--- src/rtl/piso_pkg.sv ---
// Shared types and constants for the parallel-in, serial-out transmitter.
package piso_pkg;

   typedef enum logic {IDLE, SHIFT} piso_state_t;

   localparam int PISO_WIDTH_DEFAULT = 4;

endpackage

--- src/rtl/piso_bit_counter.sv ---
// Bit position counter for the serializer: sync clear, increment enable,
// terminal count at WIDTH-1.
module piso_bit_counter
   import piso_pkg::*;
#(
   parameter int WIDTH = PISO_WIDTH_DEFAULT,
   parameter int CNT_W = $clog2(WIDTH)
) (
   input  logic clk,
   input  logic rst,
   input  logic clr,
   input  logic inc,
   output logic tc
);

   logic [CNT_W-1:0] count;

   always_ff @(posedge clk) begin
      if (rst || clr) begin
         count <= '0;
      end else if (inc) begin
         count <= count + CNT_W'(1);
      end
   end

   assign tc = (count == CNT_W'(WIDTH - 1));

endmodule

--- src/rtl/piso_serializer.sv ---
// Parallel-in, serial-out transmitter: bit 0 first, one bit per shift_en cycle,
// back-to-back words with no bubble when the next word is waiting.
//
//   state | meaning
//   IDLE  | no word held, ready to accept a new one
//   SHIFT | presenting shreg[0]; advances only when shift_en is high
module piso_serializer
   import piso_pkg::*;
#(
   parameter int WIDTH = PISO_WIDTH_DEFAULT
) (
   input  logic             clk,
   input  logic             rst,
   input  logic [WIDTH-1:0] load_data,
   input  logic             load_valid,
   output logic             load_ready,
   input  logic             shift_en,
   output logic             serial_out,
   output logic             serial_valid,
   output logic             serial_last,
   output logic             busy
);

   localparam int CNT_W = $clog2(WIDTH);

   piso_state_t      state;
   piso_state_t      state_nxt;
   logic [WIDTH-1:0] shreg;
   logic             do_load;
   logic             do_shift;
   logic             cnt_clr;
   logic             cnt_inc;
   logic             cnt_tc;

   always_ff @(posedge clk) begin
      if (rst) begin
         state <= IDLE;
      end else begin
         state <= state_nxt;
      end
   end

   always_comb begin
      state_nxt  = state;
      load_ready = 1'b0;
      do_load    = 1'b0;
      do_shift   = 1'b0;
      cnt_clr    = 1'b0;
      cnt_inc    = 1'b0;
      case (state)
         IDLE: begin
            load_ready = 1'b1;
            if (load_valid) begin
               do_load   = 1'b1;
               cnt_clr   = 1'b1;
               state_nxt = SHIFT;
            end
         end
         SHIFT: begin
            if (shift_en) begin
               if (cnt_tc) begin
                  load_ready = 1'b1;
                  cnt_clr    = 1'b1;
                  if (load_valid) begin
                     do_load = 1'b1;
                  end else begin
                     // final shift empties shreg so serial_out returns to 0 in IDLE
                     do_shift  = 1'b1;
                     state_nxt = IDLE;
                  end
               end else begin
                  do_shift = 1'b1;
                  cnt_inc  = 1'b1;
               end
            end
         end
         default: state_nxt = IDLE;
      endcase
   end

   always_ff @(posedge clk) begin
      if (rst) begin
         shreg <= '0;
      end else if (do_load) begin
         shreg <= load_data;
      end else if (do_shift) begin
         shreg <= {1'b0, shreg[WIDTH-1:1]};
      end
   end

   piso_bit_counter #(
      .WIDTH (WIDTH),
      .CNT_W (CNT_W)
   ) u_bit_counter (
      .clk (clk),
      .rst (rst),
      .clr (cnt_clr),
      .inc (cnt_inc),
      .tc  (cnt_tc)
   );

   assign serial_out   = shreg[0];
   assign serial_valid = (state == SHIFT);
   assign busy         = (state == SHIFT);
   assign serial_last  = (state == SHIFT) && cnt_tc;

endmodule
--- config.mk ---
export PLATFORM = asap7
export DESIGN_NAME = piso_serializer
export DESIGN_NICKNAME = d
export VERILOG_FILES = /design/src/rtl/piso_pkg.sv /design/src/rtl/piso_bit_counter.sv /design/src/rtl/piso_serializer.sv
export SDC_FILE = /design/constraint.sdc
export NUM_CORES = 1
export LEC_CHECK = 0
export BUFFER_PORTS_ARGS = -buffer_cell BUFx2_ASAP7_75t_R
export CAP_MARGIN = 30
export CORE_MARGIN = 1
export CORE_UTILIZATION = 35
export CORNER = TC
export DETAILED_ROUTE_END_ITERATION = 8
export PLACE_DENSITY_LB_ADDON = 0.1
export SLEW_MARGIN = 40
export SYNTH_ARGS = -nofsm -noshare
export SYNTH_HDL_FRONTEND = slang
export SYNTH_SLANG_ARGS = --single-unit
--- constraint.sdc ---
# times in ps, capacitances in fF
create_clock -name clk -period 170 [get_ports clk]
set_input_delay 8.5 -clock clk [delete_from_list [all_inputs] [get_ports clk]]
set_output_delay 8.5 -clock clk [all_outputs]
set_load 2 [all_outputs]
--- asap7_excerpts/config.mk ---
# Excerpt of asap7/config.mk
# A value set with ?= is a default, which the design's own settings replace.
export DONT_USE_CELLS          = *x1p*_ASAP7* *xp*_ASAP7*
export DONT_USE_CELLS          += SDF* ICG*
export IO_PLACER_H             ?= M4
export IO_PLACER_V             ?= M5
export PLACE_DENSITY ?= 0.60
export MIN_ROUTING_LAYER       ?= M2
export MIN_CLK_ROUTING_LAYER   ?= M4
export MAX_ROUTING_LAYER       ?= M7
--- asap7_excerpts/tech.lef ---
# Excerpt of asap7/lef/asap7_tech_1x_201209.lef
LAYER M2
  TYPE ROUTING ;
  DIRECTION HORIZONTAL ;
  WIDTH 0.018 ;
  PITCH 0.045 0.036 ;
END M2
LAYER M3
  TYPE ROUTING ;
  DIRECTION VERTICAL ;
  PITCH 0.036 ;
  WIDTH 0.018 ;
END M3
LAYER M4
  TYPE ROUTING ;
  DIRECTION HORIZONTAL ;
  PITCH 0.048 ;
  WIDTH 0.024 ;
END M4
LAYER M5
  TYPE ROUTING ;
  DIRECTION VERTICAL ;
  PITCH 0.048 ;
  WIDTH 0.024 ;
END M5
LAYER M6
  TYPE ROUTING ;
  DIRECTION HORIZONTAL ;
  PITCH 0.064 ;
  WIDTH 0.032 ;
END M6
LAYER M7
  TYPE ROUTING ;
  DIRECTION VERTICAL ;
  PITCH 0.064 ;
  WIDTH 0.032 ;
  TYPE ROUTING ;
  DIRECTION VERTICAL ;
END M7
# Excerpt of asap7/lef/asap7sc7p5t_28_R_1x_220121a.lef
SITE asap7sc7p5t
  CLASS CORE ;
  SIZE 0.054 BY 0.270 ;
END asap7sc7p5t
--- asap7_excerpts/setRC.tcl ---
# Excerpt of asap7/setRC.tcl
# kohm/um and fF/um, for estimates until the routed wires are extracted.
set_layer_rc -layer M2 -resistance 4.62311E-02 -capacitance 1.84542E-01
set_layer_rc -layer M3 -resistance 3.63251E-02 -capacitance 1.53955E-01
set_layer_rc -layer M4 -resistance 2.03083E-02 -capacitance 1.89434E-01
set_layer_rc -layer M5 -resistance 1.93005E-02 -capacitance 1.71593E-01
set_layer_rc -layer M6 -resistance 1.18619E-02 -capacitance 1.76146E-01
set_layer_rc -layer M7 -resistance 1.25311E-02 -capacitance 1.47030E-01
set_wire_rc -signal -resistance 3.23151E-02 -capacitance 1.73323E-01
set_wire_rc -clock -resistance 5.13971E-02 -capacitance 1.44549E-01
--- asap7_excerpts/cells.lib ---
/* Excerpt of the cell library that the flow read, with its values unchanged. It holds, for a
   selection of cell families, the type with the most instances after synthesis of run 1. It also
   covers part of the worst setup path after layout of run 1. Delay tables are given for some arcs
   of that path. Where several tables fit an arc's edges, the slowest sets its delay; tables that
   set no delay on this path are left out. All files have the units and conditions of the first.
   Everything else is left out. */
/* asap7/lib/NLDM/asap7sc7p5t_AO_RVT_TT_nldm_211120.lib.gz */
library (asap7sc7p5t_AO_RVT_TT_nldm_211120) {
  delay_model : table_lookup;
  capacitive_load_unit (1,ff);
  leakage_power_unit : "1pW";
  time_unit : "1ps";
  voltage_unit : "1V";
  input_threshold_pct_fall : 50;
  input_threshold_pct_rise : 50;
  nom_temperature : 25;
  nom_voltage : 0.7;
  output_threshold_pct_fall : 50;
  output_threshold_pct_rise : 50;
  slew_lower_threshold_pct_fall : 10;
  slew_lower_threshold_pct_rise : 10;
  slew_upper_threshold_pct_fall : 90;
  slew_upper_threshold_pct_rise : 90;
  operating_conditions (PVT_0P7V_25C) {
    process : 1;
    temperature : 25;
    voltage : 0.7;
  }
  lu_table_template (delay_template_7x7_x1) {
    variable_1 : input_net_transition;
    variable_2 : total_output_net_capacitance;
  }
  cell (AOI21x1_ASAP7_75t_R) {
    area : 0.11664;
    leakage_power () {
      value : 126.959;
    }
    pin (Y) {
      direction : output;
      function : "(!A1 * !B) + (!A2 * !B)";
      timing () {
        related_pin : "B";
        timing_sense : negative_unate;
        timing_type : combinational;
        when : "(A1 * !A2)";
        cell_fall (delay_template_7x7_x1) {
          index_1 ("5, 10, 20, 40, 80, 160, 320");
          index_2 ("0.36, 0.72, 1.44, 2.88, 5.76, 11.52, 23.04");
          values ( \
            "5.66255, 6.61559, 8.50153, 12.1318, 19.261, 33.4237, 61.4772", \
            "7.20458, 8.33107, 10.2108, 13.9394, 21.1245, 35.29, 63.1798", \
            "9.29622, 10.8268, 13.32, 17.3159, 24.5138, 38.6495, 66.651", \
            "12.1319, 14.1958, 17.6991, 23.159, 31.7754, 45.9512, 73.7929", \
            "15.9794, 18.7919, 23.5678, 31.1132, 42.687, 60.04, 88.3349", \
            "21.3126, 25.0905, 31.4873, 41.7535, 57.5629, 81.4215, 116.768", \
            "28.3117, 33.3363, 41.7719, 55.6859, 77.2908, 110.072, 158.361" \
          );
        }
      }
    }
    pin (A1) {
      direction : input;
      capacitance : 1.11252;
    }
    pin (A2) {
      direction : input;
      capacitance : 0.963289;
    }
    pin (B) {
      direction : input;
      capacitance : 1.13437;
    }
  }
}
/* asap7/lib/NLDM/asap7sc7p5t_INVBUF_RVT_TT_nldm_220122.lib.gz */
library (asap7sc7p5t_INVBUF_RVT_TT_nldm_211120) {
  cell (INVx1_ASAP7_75t_R) {
    area : 0.04374;
    leakage_power () {
      value : 51.1588;
    }
    pin (Y) {
      direction : output;
      function : "!A";
    }
    pin (A) {
      direction : input;
      capacitance : 0.619928;
    }
  }
}
/* asap7/lib/NLDM/asap7sc7p5t_OA_RVT_TT_nldm_211120.lib.gz */
library (asap7sc7p5t_OA_RVT_TT_nldm_211120) {
  lu_table_template (delay_template_7x7_x1) {
    variable_1 : input_net_transition;
    variable_2 : total_output_net_capacitance;
  }
  cell (OA211x2_ASAP7_75t_R) {
    area : 0.11664;
    pin (Y) {
      direction : output;
      function : "(A1 * B * C) + (A2 * B * C)";
      timing () {
        related_pin : "B";
        timing_sense : positive_unate;
        timing_type : combinational;
        when : "(A1 * A2 * C)";
        cell_fall (delay_template_7x7_x1) {
          index_1 ("5, 10, 20, 40, 80, 160, 320");
          index_2 ("1.44, 2.88, 5.76, 11.52, 23.04, 46.08, 92.16");
          values ( \
            "35.09, 39.0991, 45.5272, 56.2338, 75.6081, 113.393, 188.486", \
            "36.8354, 40.8781, 47.2683, 57.9714, 77.4708, 115.231, 190.341", \
            "40.1358, 44.159, 50.5925, 61.3056, 80.8182, 118.601, 193.693", \
            "47.7278, 51.6978, 58.1822, 68.9126, 88.4301, 126.244, 201.343", \
            "61.6576, 65.7377, 72.195, 82.9658, 102.491, 140.269, 215.308", \
            "82.877, 87.5061, 94.5731, 105.796, 125.486, 163.275, 238.28", \
            "113.474, 118.779, 126.622, 138.773, 158.961, 196.839, 271.905" \
          );
        }
      }
    }
    pin (A1) {
      direction : input;
      capacitance : 0.488092;
    }
    pin (A2) {
      direction : input;
      capacitance : 0.516908;
    }
    pin (B) {
      direction : input;
      capacitance : 0.393812;
    }
    pin (C) {
      direction : input;
      capacitance : 0.404454;
    }
  }
}
/* asap7/lib/NLDM/asap7sc7p5t_SEQ_RVT_TT_nldm_220123.lib */
library (asap7sc7p5t_SEQ_RVT_TT_nldm_220123) {
  cell (DFFHQNx1_ASAP7_75t_R) {
    area : 0.2916;
    leakage_power () {
      value : 229.737;
    }
    pin (QN) {
      direction : output;
      function : "IQN";
    }
    pin (CLK) {
      direction : input;
      capacitance : 0.474736;
    }
    pin (D) {
      direction : input;
      capacitance : 0.558822;
    }
    ff (IQN,IQNN) {
      clocked_on : "CLK";
      next_state : "!D";
    }
  }
}
/* asap7/lib/NLDM/asap7sc7p5t_SIMPLE_RVT_TT_nldm_211120.lib.gz */
library (asap7sc7p5t_SIMPLE_RVT_TT_nldm_211120) {
  lu_table_template (delay_template_7x7_x1) {
    variable_1 : input_net_transition;
    variable_2 : total_output_net_capacitance;
  }
  cell (AND2x2_ASAP7_75t_R) {
    area : 0.08748;
    pin (Y) {
      direction : output;
      function : "(A * B)";
      timing () {
        related_pin : "A";
        timing_sense : positive_unate;
        timing_type : combinational;
        cell_rise (delay_template_7x7_x1) {
          index_1 ("5, 10, 20, 40, 80, 160, 320");
          index_2 ("1.44, 2.88, 5.76, 11.52, 23.04, 46.08, 92.16");
          values ( \
            "19.6216, 23.2398, 29.5261, 41.2692, 64.2117, 109.877, 201.055", \
            "20.8447, 24.452, 30.7625, 42.4974, 65.4453, 111.108, 202.296", \
            "23.1758, 26.7769, 33.0713, 44.8158, 67.7661, 113.436, 204.627", \
            "27.0086, 30.6699, 37.0588, 48.8393, 71.7961, 117.465, 208.665", \
            "32.5151, 36.3332, 42.7729, 54.6231, 77.6868, 123.309, 214.527", \
            "39.8193, 43.8073, 50.371, 62.3047, 85.3801, 131.204, 222.435", \
            "48.5292, 52.9211, 59.8554, 71.9447, 95.0165, 140.764, 232.079" \
          );
        }
      }
    }
    pin (A) {
      direction : input;
      capacitance : 0.483326;
    }
    pin (B) {
      direction : input;
      capacitance : 0.526322;
    }
  }
  cell (NAND2x1_ASAP7_75t_R) {
    area : 0.08748;
    leakage_power () {
      value : 91.2355;
    }
    pin (Y) {
      direction : output;
      function : "(!A) + (!B)";
    }
    pin (A) {
      direction : input;
      capacitance : 0.990183;
    }
    pin (B) {
      direction : input;
      capacitance : 0.990331;
    }
  }
}
**Word-level counts from Yosys, hierarchy flattened**

Index checks and enable logic that the tools add are counted.

- Word-level logic and storage cells: 29
- Flip-flop bits (word level): 7
- Output and inout port bits: 5

- Reductions and logical operators: 3
- Equality and inequality tests: 1
- $add $sub $neg: 1
- Multiplexer cells: 20
- Bitwise gates (word level): 1

Operators with widths:

| operator | number |
|---|---|
| $mux 1 | 14 |
| $mux 4 | 2 |
| $pmux 1 s2 | 4 |
| $add 2x1->2 const B | 1 |
| $eq 2x2->1 const B | 1 |
| $reduce_bool 2->1 | 1 |
| $logic_and 1x1->1 | 1 |
| $logic_or 1x1->1 | 1 |
| $not 1->1 | 1 |

**Depth between registers and ports, before layout**

Gate-level depths: netlist of run 1.

- Depth in word-level cells: 6
- Gate-level depth with buffers: 4

**Hierarchy**

From an unflattened synthesis of run 1, not the netlist that was laid out.

- Cells, all modules: 48
- Area, all modules: 5.847 um^2

By module, submodules not included:

| module | cells each | sequential area each (um^2) | area an instance (um^2) | instances |
|---|---|---|---|---|
| piso_serializer | 37 | 1.458 | 4.418 | 1 |
| piso_bit_counter | 11 | 0.583 | 1.429 | 1 |

**Worst setup path before layout of run 1**

Ideal clock, no wire load.

- Path type: reg-to-reg
- Start: register state, in the netlist busy
- End: register shreg[0]
- Data required time: 163.2 ps
- Stages on the path, launching flop included: 5
- Period minus slack after synthesis: 199.6 ps
- Slack: -29.6 ps
- Arrival time: 192.8 ps
- Path through: DFFHQNx1 -> INVx5 -> OA31x2 -> OR4x1 -> OA211x2

- Longest elaborated chain between the ends: 3
- Elaborated cells on any way between the ends: 5

RTL lines:

| what | line | RTL |
|---|---|---|
| start, declared | piso_serializer.sv:26 | `piso_state_t state;` |
| start signal, assigned | piso_serializer.sv:39 | `state <= state_nxt;` |
| $not 1->1 | - |  |
| $pmux 1 s2 | piso_serializer.sv:50 | `case (state)` |
| $mux 4 or $reduce_bool 2->1 (tied branches) | - |  |
| end signal, assigned | piso_serializer.sv:85 | `shreg <= load_data;` |
| end signal, assigned | piso_serializer.sv:87 | `shreg <= {1'b0, shreg[WIDTH-1:1]};` |
| end, declared | piso_serializer.sv:28 | `logic [WIDTH-1:0] shreg;` |

Parallel ways exist; a longest one is shown, timed or not.
A chain may end at the register's enable or synchronous reset.

**Worst setup path after layout of run 1**

- Start: register state, in the netlist busy
- End: register shreg[1]

Same word-level chain as after synthesis.

**Cells and area after synthesis of run 1, for the excerpt's cell types**

Cells by type:

| cell | number | area (um^2) |
|---|---|---|
| DFFHQNx1 | 7 | 2.041 |
| AOI21x1 | 7 | 0.816 |
| INVx1 | 7 | 0.306 |
| NAND2x1 | 4 | 0.350 |
| OA211x2 | 3 | 0.350 |
| AND2x2 | 1 | 0.087 |
| types not in the excerpt (11) | 18 | 1.822 |
| all cells | 47 | 5.774 |

**Cell delays on the worst setup path of the routed design of run 1**

With extracted wires. A load is pins plus wire; the timer also models wire resistance, so a delay can differ from the table's value at that load.

- Path type: reg-to-reg
- Launch clock arrival: 36.3 ps

Arc by arc:

| cell | pins | edges | input wire delay (ps) | input slew (ps) | load (fF) | arc delay (ps) | arrival at the output (ps) |
|---|---|---|---|---|---|---|---|
| DFFHQNx1 | CLK -> QN | rise -> rise | 0.0 | 14.3 | 4.80 | 71.6 | 107.9 |
| AND2x2 | A -> Y | rise -> rise | 0.2 | 54.8 | 2.49 | 31.7 | 139.7 |
| AOI21x1 | B -> Y | rise -> fall | 0.2 | 17.2 | 5.15 | 21.7 | 161.6 |
| OR4x1 | D -> Y | fall -> fall | 0.7 | 39.0 | 0.56 | 41.9 | 204.2 |
| OA211x2 | B -> Y | fall -> fall | 0.1 | 13.0 | 0.73 | 35.8 | 240.1 |

- Arrival time: 240.1 ps
- Data required time: 202.4 ps
- Slack: -37.7 ps

==> results.md, run 1 <==
* Category of the worst setup path capture point: flop
* Via total after detailed routing at 468
* Number of setup violations in the final report at 11
* Worst Hold Margin at slightly above 4 ps
* Cell area after placement at 7.494 um2
* Crit Path Max Fanout at 6
* Number of pins exceeding their max-slew limit in the final report at 0
* Std-Cell Core Area at 15.10 um2
* Max-cap viol count at 0
* RSZ-0062 raised after global routing: true
* Worst vdd ir at 3793 uV
* Detailed-route DRC error count at 0
* Leakage at 0.007205 uW
* Post-placement worst setup slack at -34.22 ps
* Post-Route Skew at 0.8813 ps
* Half-perimeter wire length after placement at 81.60 um
* Max_slew headroom at 0.8287
* Arithmetic-cell share of the synthesized area counting full adders, half adders and majority gates at 0
* Crit path setup slack, layout at -37.74 ps
* Y dimension of the die at between 6 and 7 um
* Worst hold path class: in2reg
* Most common cell after layout, fill and taps aside: BUFx2_ASAP7_75t_R
* Via density per instance at 4.875
* Highest achievable clock rate at between 4 and 5 GHz
* Grt ovf at 0
* Reg clk slew, reported paths at 16 ps
* Post-synthesis net count at 55
* Largest family of logic cells by synthesized area: compound AO/OA/AOI/OAI gates
* Global placement routability congestion at 0.5001
* Final instance area at between 8 and 9 um2
* Num Clock Sinks at 7
* YS warnings at 1
* Transition at the pin with the smallest max-transition slack at ~55 ps
* Master cell of the clock root buffer: BUFx2_ASAP7_75t_R
* Compound-gate portion of the synthesized area at 0.2727
* Drt total wl at 106 um
* TritonCTS clock tree: built
* Top-level I/O count at 13
* Post-layout nets at 77
* Total global-route track usage at 0.03916
* Pwr dens at ~16000 nW/um2
* Finished Core Util at 0.5637
* Die area at 36.74 um2
* Average footprint of a synthesized cell at ~0.12 um2
* Part of the Yosys area used for sequential elements at 0.3535
* Simple-gate portion of the synthesized area at 0.2500
* Cell area after synthesis at slightly below 6 um2
* Synth unique cells at 17
* Violations in the final reports: negative setup slack
* Top library cells by usage in the layout, fill and taps aside: BUFx2_ASAP7_75t_R, AOI21x1_ASAP7_75t_R, DFFHQNx1_ASAP7_75t_R
* Clock H-tree levels at 1
* Number of rows in the core area at 14
* Number of buffers between clock root and the deepest sink at 2
* Min Clock Period, post-route at 207.7 ps
* Critical-path cell list: AND2x2, AOI21x1, OR4x1, OA211x2
* Endpoints failing hold at 0
* Share of layout cells above drive strength 1 at 0.4853
* Setup slack of the most critical reg-to-reg path at -38 ps
* Antenna Violating Nets Remaining at 0
* Peak per-stage delay on the critical path at 72 ps
* First-pass GRT wire length at roughly 180 um
* Type of the worst setup path: reg2reg
* Port Buffer Count at 12
* CP Launch Type: flop
* Horizontal die dimension at 6.061 um
* Post-Synthesis Cells at between 40 and 50
* TritonCTS Buffers at 3
* Area added between synthesis and finish at 47.47%
* Length of the first detailed-routing pass in iterations at 2
* Initial DRC Count at 6
* Initial cell density of the core at 0.3823
* Routed WL per cell at between 1 and 1.5 um
* Via count of the first global-routing pass at 444
* Post-synthesis xor/xnor area fraction at 0.02778
* Run status: complete, but fails checks
* Cell at the slowest stage of the critical path: DFFHQNx1_ASAP7_75t_R
* Number of diodes at 0
* Flops & latches, synth at 7
* Tcrit/Tclk final at 1.222
* Worst path arrival time at 240 ps
* Data required, critical path at 202 ps
* Largest net degree at the start of global routing at 8
* Clock insertion delay at the later pin of the skew report at around 36 ps
## final timing paths
| check | startpoint | endpoint | cells past startpoint |
|---|---|---|---|
| max reg2reg | busy | shreg[1] | 4 |
| max | busy | shreg[1] | 4 |
| min reg2reg | shreg[3] | shreg[3] | 2 |
| min | load_data[3] | shreg[3] | 4 |
## what timing repair did
| action | in CTS | in global routing |
|---|---|---|
| resized for setup | 7 | 5 |
| hold buffers | 1 | 0 |
| setup buffers | 2 | 3 |
| setup endpoints to repair | 10 | 11 |
| pin swaps | 2 | 2 |
| endpoints found under the hold margin | 4 | 0 |
## sequential cells by signal, summed over array words and instances (netlist names)
signal	flops
shreg	4
u_bit_counter.count	2
busy	1
## metal layers
metal | wire length (um) | global-route usage
M4 | 14 | 0.03103
M2 | 42 | 0.08202
M6 | 0 | 0
M3 | 44 | 0.06399
M5 | 4 | 0.01840
M7 | 0 | 0
## layout make-up
type	count	area [um2]
clock buffer	4	0.2916
fill	93	6.590
inverter	8	0.4228
multi-input combinational	30	3.178
sequential	7	2.041
tap	28	0.8165
timing repair buffer	19	1.764
## power breakdown
part	internal (uW)	switching [uW]	total, uW
sequential	53.6	3.65	57.2
clock	23.7	17.8	41.4
combinational	18.3	15.5	33.8
## cell families after synthesis
logic type	Yosys count
XOR/XNOR	1
buffers and inverters	10
AO/OA/AOI/OAI	13
flip-flops	7
AND/OR/NAND/NOR	16
## synthesized netlist by cell type
master / instances / area [um2]
OR3x1_ASAP7_75t_R: 4 / 0.3499
OA31x2_ASAP7_75t_R: 1 / 0.2187
INVx1_ASAP7_75t_R: 7 / 0.3062
NOR2x1_ASAP7_75t_R: 2 / 0.1750
XOR2x2_ASAP7_75t_R: 1 / 0.1604
INVx5_ASAP7_75t_R: 1 / 0.1021
OR4x1_ASAP7_75t_R: 3 / 0.3062
DFFHQNx1_ASAP7_75t_R: 7 / 2.041
BUFx2_ASAP7_75t_R: 2 / 0.1458
OA211x2_ASAP7_75t_R: 3 / 0.3499
OA21x2_ASAP7_75t_R: 1 / 0.1021
AND2x2_ASAP7_75t_R: 1 / 0.08748
OR2x2_ASAP7_75t_R: 1 / 0.08748
AOI21x1_ASAP7_75t_R: 7 / 0.8165
AO21x1_ASAP7_75t_R: 1 / 0.08748
NAND2x1_ASAP7_75t_R: 4 / 0.3499
AND3x1_ASAP7_75t_R: 1 / 0.08748
## critical path, delay by kind of cell, from the launching register on
family	cells	cell delay [ps]
AOI/OAI and AO/OA	2	58
DFF	1	72
and+or+nand+nor	2	74
## stage by stage
stage,setup TNS (ps),total power (uW),cells
after detailed placement,-159.1,86.79,87
after global routing,-316.7,136.4,96
after global placement,-155.8,86.91,87
final,-268.7,132.4,96
after floorplan,-114.8,79.10,47
after CTS,-202.8,130.1,94
Power figures use the tool's default switching activity.
==> run 2, diff against run 1 <==
PLACE_DENSITY = 0.67   (was not set)
PLACE_DENSITY_LB_ADDON = not set   (was 0.1)
==> run 2 against run 1 <==
The flow still finishes with violations (negative setup slack). Via count fell by 1.1%. Die area did not move. Utilization rose by 0.97 points. Fmax rose by 2.4%. Critical endpoint is now shreg[2]. Largest cell class unchanged. Largest power group unchanged.
==> results.md, run 2 (synthesized netlist as in run 1, its figures left out) <==
* Net load switching power at 37.35 uW (was 36.89 uW)
* Most common cell after layout, fill and taps aside: BUFx2_ASAP7_75t_R (unchanged)
* Y dimension of the die at 6.061 um (unchanged)
* Type of the worst setup path: reg2reg (unchanged)
* First-pass GRT wire length at 161 um (was 176 um)
* Clock power frac at 0.311 (was 0.313)
* Largest register FFs at 4 (unchanged)
* Num Clock Sinks at 7 (unchanged)
* Total negative slack at -240.4 ps (was -268.7 ps)
* Cell count after placement at 89 (was 87)
* Transition at the pin with the smallest max-transition slack at 52.16 ps (was 54.83 ps)
* RSZ-0062 raised after global routing: true (unchanged)
* Fill cell total of the finished layout at 90 (was 93)
* Worst hold path stage count at 4 (unchanged)
* Final instance area at 8.661 um2 (was 8.515 um2)
* Drt total wl at 101 um (was 106 um)
* Internal power at 96.92 uW (was 95.55 uW)
* Leakage at 0.007407 uW (was 0.007205 uW)
* TritonCTS clock tree: built (unchanged)
* M4 wire length at 11 um (was 14 um)
* Global placement routability congestion at 0.4940 (was 0.5001)
* Horizontal die dimension at 6.061 um (unchanged)
* Master cell of the clock root buffer: BUFx2_ASAP7_75t_R (unchanged)
* Worst vdd ir at 3427 uV (was 3793 uV)
* Max-cap viol count at 0 (unchanged)
* Max_slew headroom at 0.8370 (was 0.8287)
* Start point of the worst min-delay path: load_data[3] (unchanged)
* Worst hold path class: in2reg (unchanged)
* Cell area after placement at 7.669 um2 (was 7.494 um2)
* Via total after detailed routing at 463 (was 468)
* Grt ovf at 0 (unchanged)
* Top library cells by usage in the layout, fill and taps aside: BUFx2_ASAP7_75t_R, AOI21x1_ASAP7_75t_R, DFFHQNx1_ASAP7_75t_R (unchanged)
* Number of cells traversed by the worst register-to-register path at 4 (unchanged)
* Share of layout cells above drive strength 1 at 0.4928 (was 0.4853)
* Via count of the first global-routing pass at 464 (was 444)
* Register with the highest flop count: shreg (unchanged)
* Violations in the final reports: negative setup slack (unchanged)
* Pwr dens at 15510 nW/um2 (was 15560 nW/um2)
* Worst path arrival time at 236 ps (was 240 ps)
* Category of the worst setup path capture point: flop (unchanged)
* Uppermost routed layer: M5 (unchanged)
* Post-layout nets at 78 (was 77)
* Min Clock Period, post-route at 202.9 ps (was 207.7 ps)
* Reg clk slew, reported paths at 14 ps (was 16 ps)
* Total global-route track usage at 0.03623 (was 0.03916)
* Half-perimeter wire length after placement at 82.40 um (was 81.60 um)
* Area added between synthesis and finish at 49.99% (was 47.47%)
* FF-to-FF End: shreg[2] (was shreg[1])
* Tcrit/Tclk final at 1.194 (was 1.222)
* Detailed-route DRC error count at 0 (unchanged)
* Sequential Power Share at 0.422 (was 0.432)
* Initial DRC Count at 0 (was 6)
* Std-Cell Core Area at 15.10 um2 (unchanged)
* CP Launch Type: flop (unchanged)
* Crit Path Max Fanout at 6 (unchanged)
* Initial cell density of the core at 0.3823 (unchanged)
* Number of diodes at 0 (unchanged)
* Post-layout total power at 134.3 uW (was 132.4 uW)
* Clock insertion delay at the later pin of the skew report at 36 ps (about the same)
* Crit path setup slack, layout at -32.91 ps (was -37.74 ps)
* Routed WL per cell at 1.041 um (was 1.104 um)
* Number of rows in the core area at 14 (unchanged)
* Worst Hold Margin at 5.447 ps (was 4.037 ps)
* Run status: complete, but fails checks (unchanged)
* Wire length on M2 at 38 um (was 42 um)
* Post-Route Skew at 0.7647 ps (was 0.8813 ps)
* Highest achievable clock rate at 4.928 GHz (was 4.814 GHz)
* Number of setup violations in the final report at 11 (unchanged)
* Length of the first detailed-routing pass in iterations at 1 (was 2)
* Via density per instance at 4.773 (was 4.875)
* Endpoints failing hold at 0 (unchanged)
* Fraction of power spent switching nets at 0.2782 (was 0.2785)
* TritonCTS Buffers at 3 (unchanged)
* Number of pins exceeding their max-slew limit in the final report at 0 (unchanged)
* Setup slack of the most critical reg-to-reg path at -33 ps (was -38 ps)
* Data required, critical path at 203 ps (was 202 ps)
* M3 Wirelength at 45 um (was 44 um)
* Port Buffer Count at 12 (unchanged)
* Top-level I/O count at 13 (unchanged)
* Antenna Violating Nets Remaining at 0 (unchanged)
* Endpoint with the worst hold slack: shreg[3] (unchanged)
* Beginning of the worst register-to-register path: busy (unchanged)
* Final cell count without fillers at 97 (was 96)
* Clock H-tree levels at 1 (unchanged)
* Die area at 36.74 um2 (unchanged)
* Combinational Power Share at 0.267 (was 0.255)
* Number of buffers between clock root and the deepest sink at 2 (unchanged)
* Largest net degree at the start of global routing at 8 (unchanged)
-- run 2: critical path, cell delays in order (launching register included) --
cell                  delay (ps)
DFFHQNx1_ASAP7_75t_R          69
AND2x2_ASAP7_75t_R            31
AOI21x1_ASAP7_75t_R           22
OR4x1_ASAP7_75t_R             42
OA211x2_ASAP7_75t_R           36
-- run 2: worst max-delay path by stage --
stage                     from        to  depth (start not counted)
after global placement    busy  shreg[1]                          4
after CTS                 busy  shreg[2]                          4
final                     busy  shreg[2]                          4
after detailed placement  busy  shreg[0]                          4
after floorplan           busy  shreg[0]                          4
after global routing      busy  shreg[2]                          4
-- run 2: layout make-up --
class / count / area (um2) / area share
inverter: 8 / 0.4228 / 0.04882
sequential: 7 / 2.041 / 0.2357
timing repair buffer: 20 / 1.910 / 0.2205
multi-input combinational: 30 / 3.178 / 0.3670
clock buffer: 4 / 0.2916 / 0.03367
tap: 28 / 0.8165 / 0.09428
-- run 2: metrics by stage --
step | utilization | setup slack, ps
after global routing | 0.5734 | -37.64
after detailed placement | 0.5077 | -30.63
final | 0.5734 | -32.91
after global placement | 0.5077 | -29.12
after floorplan | - | -28.15
after CTS | 0.5502 | -32.62
-- run 2: per-layer routing --
layer	track usage	up-vias
M3	0.06856	19
M6	0	0
M4	0.02625	6
M7	0	-
M1	-	202
M5	0.02209	0
M2	0.06283	236
-- run 2: power groups by stage --
| stage | clock, uW | combinational (uW) | sequential, uW |
|---|---|---|---|
| 6_report | 41.8 | 35.8 | 56.7 |
| 5_1_grt | 44.9 | 37.4 | 56.8 |
| 4_1_cts | 42.6 | 32.5 | 56.7 |
| 3_5_place_dp | 0 | 29.7 | 58.2 |
| 3_3_place_gp | 0 | 29.8 | 58.2 |
| 2_1_floorplan | 0 | 20.7 | 58.4 |
-- run 2: timing repair --
item / in CTS / in global routing
setup buffers: 2 / 1
hold buffers: 1 / 0
endpoints found under the setup margin: 10 / 11
gates resized for setup: 5 / 8
pin swaps: 2 / 2
endpoints found under the hold margin: 4 / 0
==> run 3, diff against run 2 <==
==> constraint.sdc (replaced) <==
# times in ps, capacitances in fF
create_clock -name clk -period 170 [get_ports clk]
set_input_delay 17 -clock clk [delete_from_list [all_inputs] [get_ports clk]]
set_output_delay 17 -clock clk [all_outputs]
set_load 2 [all_outputs]
==> run 3 against run 2 <==
The run still ends with negative setup slack unresolved. Clock power barely moved. Utilization rose by 0.19 points. Fmax fell by 1.6%. Global-route usage rose by 0.17 points. First-iteration DRC count rose by 5. Die area did not move. Flip-flop and latch count did not move. Sequential share of layout area fell by 0.079 points. Largest cell class unchanged. Largest power group unchanged.
==> results.md, run 3 (synthesized netlist as in run 1, its figures left out) <==
* Run status: complete, but fails checks (unchanged)
* Violations in the final reports: negative setup slack (unchanged)
* Fraction of power spent switching nets at 0.2796 (was 0.2782)
* WP buf/inv at 2 (was 0)
* Crit path setup slack, layout at -36.17 ps (was -32.91 ps)
* Type of the worst setup path: reg2reg (unchanged)
* Register with the highest flop count: shreg (unchanged)
* Data required, critical path at 203 ps (about the same)
* Critical-path cell list: INVx5, OA31x2, BUFx6f, OR4x1, OA211x2 (was AND2x2, AOI21x1, OR4x1, OA211x2)
* Worst vdd ir at 3495 uV (was 3427 uV)
* Pwr dens at 15390 nW/um2 (was 15510 nW/um2)
* Reg clk slew, reported paths at 15 ps (was 14 ps)
* Horizontal die dimension at 6.061 um (unchanged)
* Cell area after placement at 7.669 um2 (unchanged)
* Clock H-tree levels at 1 (unchanged)
* Clock insertion delay at the later pin of the skew report at 37 ps (was 36 ps)
* Max_slew headroom at 0.8388 (was 0.8370)
* Sequential Power Share at 0.424 (was 0.422)
* Peak per-stage delay on the critical path at 69 ps (about the same)
* Via total after detailed routing at 458 (was 463)
* Final cell count without fillers at 96 (was 97)
* Largest register FFs at 4 (unchanged)
* Number of setup violations in the final report at 10 (was 11)
* Half-perimeter wire length after placement at 82.40 um (unchanged)
* Share of layout cells above drive strength 1 at 0.5000 (was 0.4928)
* FF-to-FF End: shreg[0] (was shreg[2])
* Most common cell after layout, fill and taps aside: BUFx2_ASAP7_75t_R (unchanged)
* Drt total wl at 103 um (was 101 um)
* Crit-path leading delay family: flip-flops (was simple AND/OR/NAND/NOR gates)
* Largest net degree at the start of global routing at 8 (unchanged)
* TritonCTS clock tree: built (unchanged)
* TritonCTS Buffers at 3 (unchanged)
* Master cell of the clock root buffer: BUFx2_ASAP7_75t_R (unchanged)
* Final instance area at 8.690 um2 (was 8.661 um2)
* Internal power at 96.31 uW (was 96.92 uW)
* Crit Path Max Fanout at 5 (was 6)
* Via density per instance at 4.771 (was 4.773)
* Beginning of the worst register-to-register path: busy (unchanged)
* Max-cap viol count at 0 (unchanged)
* Transition at the pin with the smallest max-transition slack at 51.58 ps (was 52.16 ps)
* Detailed-route DRC error count at 0 (unchanged)
* Length of the first detailed-routing pass in iterations at 2 (was 1)
* Finished Core Util at 0.5753 (was 0.5734)
* Initial DRC Count at 5 (was 0)
* Initial cell density of the core at 0.3823 (unchanged)
* Worst hold path stage count at 2 (was 4)
* Cell count after placement at 89 (unchanged)
* Std-Cell Core Area at 15.10 um2 (unchanged)
* Die area at 36.74 um2 (unchanged)
* Combinational Power Share at 0.262 (was 0.267)
* Number of pins exceeding their max-slew limit in the final report at 0 (unchanged)
* Port Buffer Count at 12 (unchanged)
* Total of hold buffers inserted after clock tree synthesis at 0 (was 1)
* RSZ-0062 raised after global routing: true (unchanged)
* Y dimension of the die at 6.061 um (unchanged)
* Top-level I/O count at 13 (unchanged)
* Total global-route track usage at 0.03789 (was 0.03623)
* Leakage at 0.007542 uW (was 0.007407 uW)
* Endpoint with the worst hold slack: shreg[3] (unchanged)
* Start point of the worst min-delay path: rst (was load_data[3])
* Top library cells by usage in the layout, fill and taps aside: BUFx2_ASAP7_75t_R, INVx1_ASAP7_75t_R, AOI21x1_ASAP7_75t_R, DFFHQNx1_ASAP7_75t_R (was BUFx2_ASAP7_75t_R, AOI21x1_ASAP7_75t_R, DFFHQNx1_ASAP7_75t_R)
* Endpoints failing hold at 0 (unchanged)
* Antenna Violating Nets Remaining at 0 (unchanged)
* Area added between synthesis and finish at 50.50% (was 49.99%)
* Tcrit/Tclk final at 1.213 (was 1.194)
* Global placement routability congestion at 0.4940 (unchanged)
* Number of cells traversed by the worst register-to-register path at 5 (was 4)
* Worst path arrival time at 239 ps (was 236 ps)
* Number of diodes at 0 (unchanged)
* Via count of the first global-routing pass at 475 (was 464)
* Highest achievable clock rate at 4.850 GHz (was 4.928 GHz)
* Number of gates on the worst path with buffers counted at 5 (was 4)
* Number of buffers between clock root and the deepest sink at 2 (unchanged)
* Worst hold path class: in2reg (unchanged)
* Post-layout total power at 133.7 uW (was 134.3 uW)
* Setup slack of the most critical reg-to-reg path at -36 ps (was -33 ps)
* Net load switching power at 37.39 uW (was 37.35 uW)
* Post-Route Skew at 0.9884 ps (was 0.7647 ps)
* Num Clock Sinks at 7 (unchanged)
* Cell at the slowest stage of the critical path: DFFHQNx1_ASAP7_75t_R (unchanged)
* Category of the worst setup path capture point: flop (unchanged)
* CP Launch Type: flop (unchanged)
* Grt ovf at 0 (unchanged)
* First-pass GRT wire length at 168 um (was 161 um)
* Post-layout nets at 77 (was 78)
* Routed WL per cell at 1.073 um (was 1.041 um)
* Min Clock Period, post-route at 206.2 ps (was 202.9 ps)
* Number of rows in the core area at 14 (unchanged)
* Clock power frac at 0.314 (was 0.311)
-- run 3: cell types whose count changed in the layout (fill, tap and decap cells not counted), sizes merged --
cell and delta:
BUF -1
-- run 3: power groups by stage --
stage / Sequential (uW) / Clock, uW / Combinational, uW
2_1_floorplan: 58.4 / 0 / 20.7
3_3_place_gp: 58.2 / 0 / 29.8
3_5_place_dp: 58.2 / 0 / 29.7
4_1_cts: 56.7 / 42.6 / 35.2
5_1_grt: 56.8 / 44.4 / 36.7
6_report: 56.7 / 42.0 / 35.0
-- run 3: what timing repair did --
action,CTS,global route
resized for setup,11,0
gates cloned,0,0
pin swaps,3,0
setup buffers,3,0
endpoints found under the setup margin,10,10
-- run 3: layout make-up --
class | instances | area, um2
Inverter | 8 | 0.4082
Clock buffer | 4 | 0.2916
Multi-Input combinational cell | 30 | 3.310
Fill cell | 92 | 6.415
Tap cell | 28 | 0.8165
Sequential cell | 7 | 2.041
Timing Repair Buffer | 19 | 1.823
-- run 3: worst reg2reg max path: cells and delay by family, from the launching register on --
| kind | cells | stage delay (ps) |
|---|---|---|
| buffers and inverters | 2 | 32 |
| AND/OR/NAND/NOR | 1 | 35 |
| flip-flops | 1 | 69 |
| AO/OA/AOI/OAI | 2 | 67 |
-- run 3: worst max path at each step --
stage	start	endpoint	slack, ps
finish	busy	shreg[0]	-36
global route	busy	shreg[2]	-41
CTS	busy	shreg[2]	-36
detailed placement	busy	shreg[0]	-31
global placement	busy	shreg[1]	-29
floorplan	busy	shreg[0]	-28
-- run 3: stage by stage --
stage | setup TNS, ps | setup WS, ps | hold slack, ps
after global routing | -311.1 | -40.61 | 3.159
after floorplan | -114.8 | -28.15 | 35.00
after CTS | -265.8 | -35.51 | 2.794
after global placement | -139.7 | -29.12 | 44.08
final | -264.6 | -36.17 | 2.844
after detailed placement | -145.8 | -30.63 | 44.25
-- run 3: metal layers --
layer  wire, um  up-vias  share of wire  global-route usage
M7            0        -              0                   0
M6            0        0              0                   0
M5            5        0          0.049             0.02209
M4           12        6           0.12             0.02387
M3           47       21           0.46             0.07861
M2           37      231           0.36             0.06178
M1            -      200              -                   -
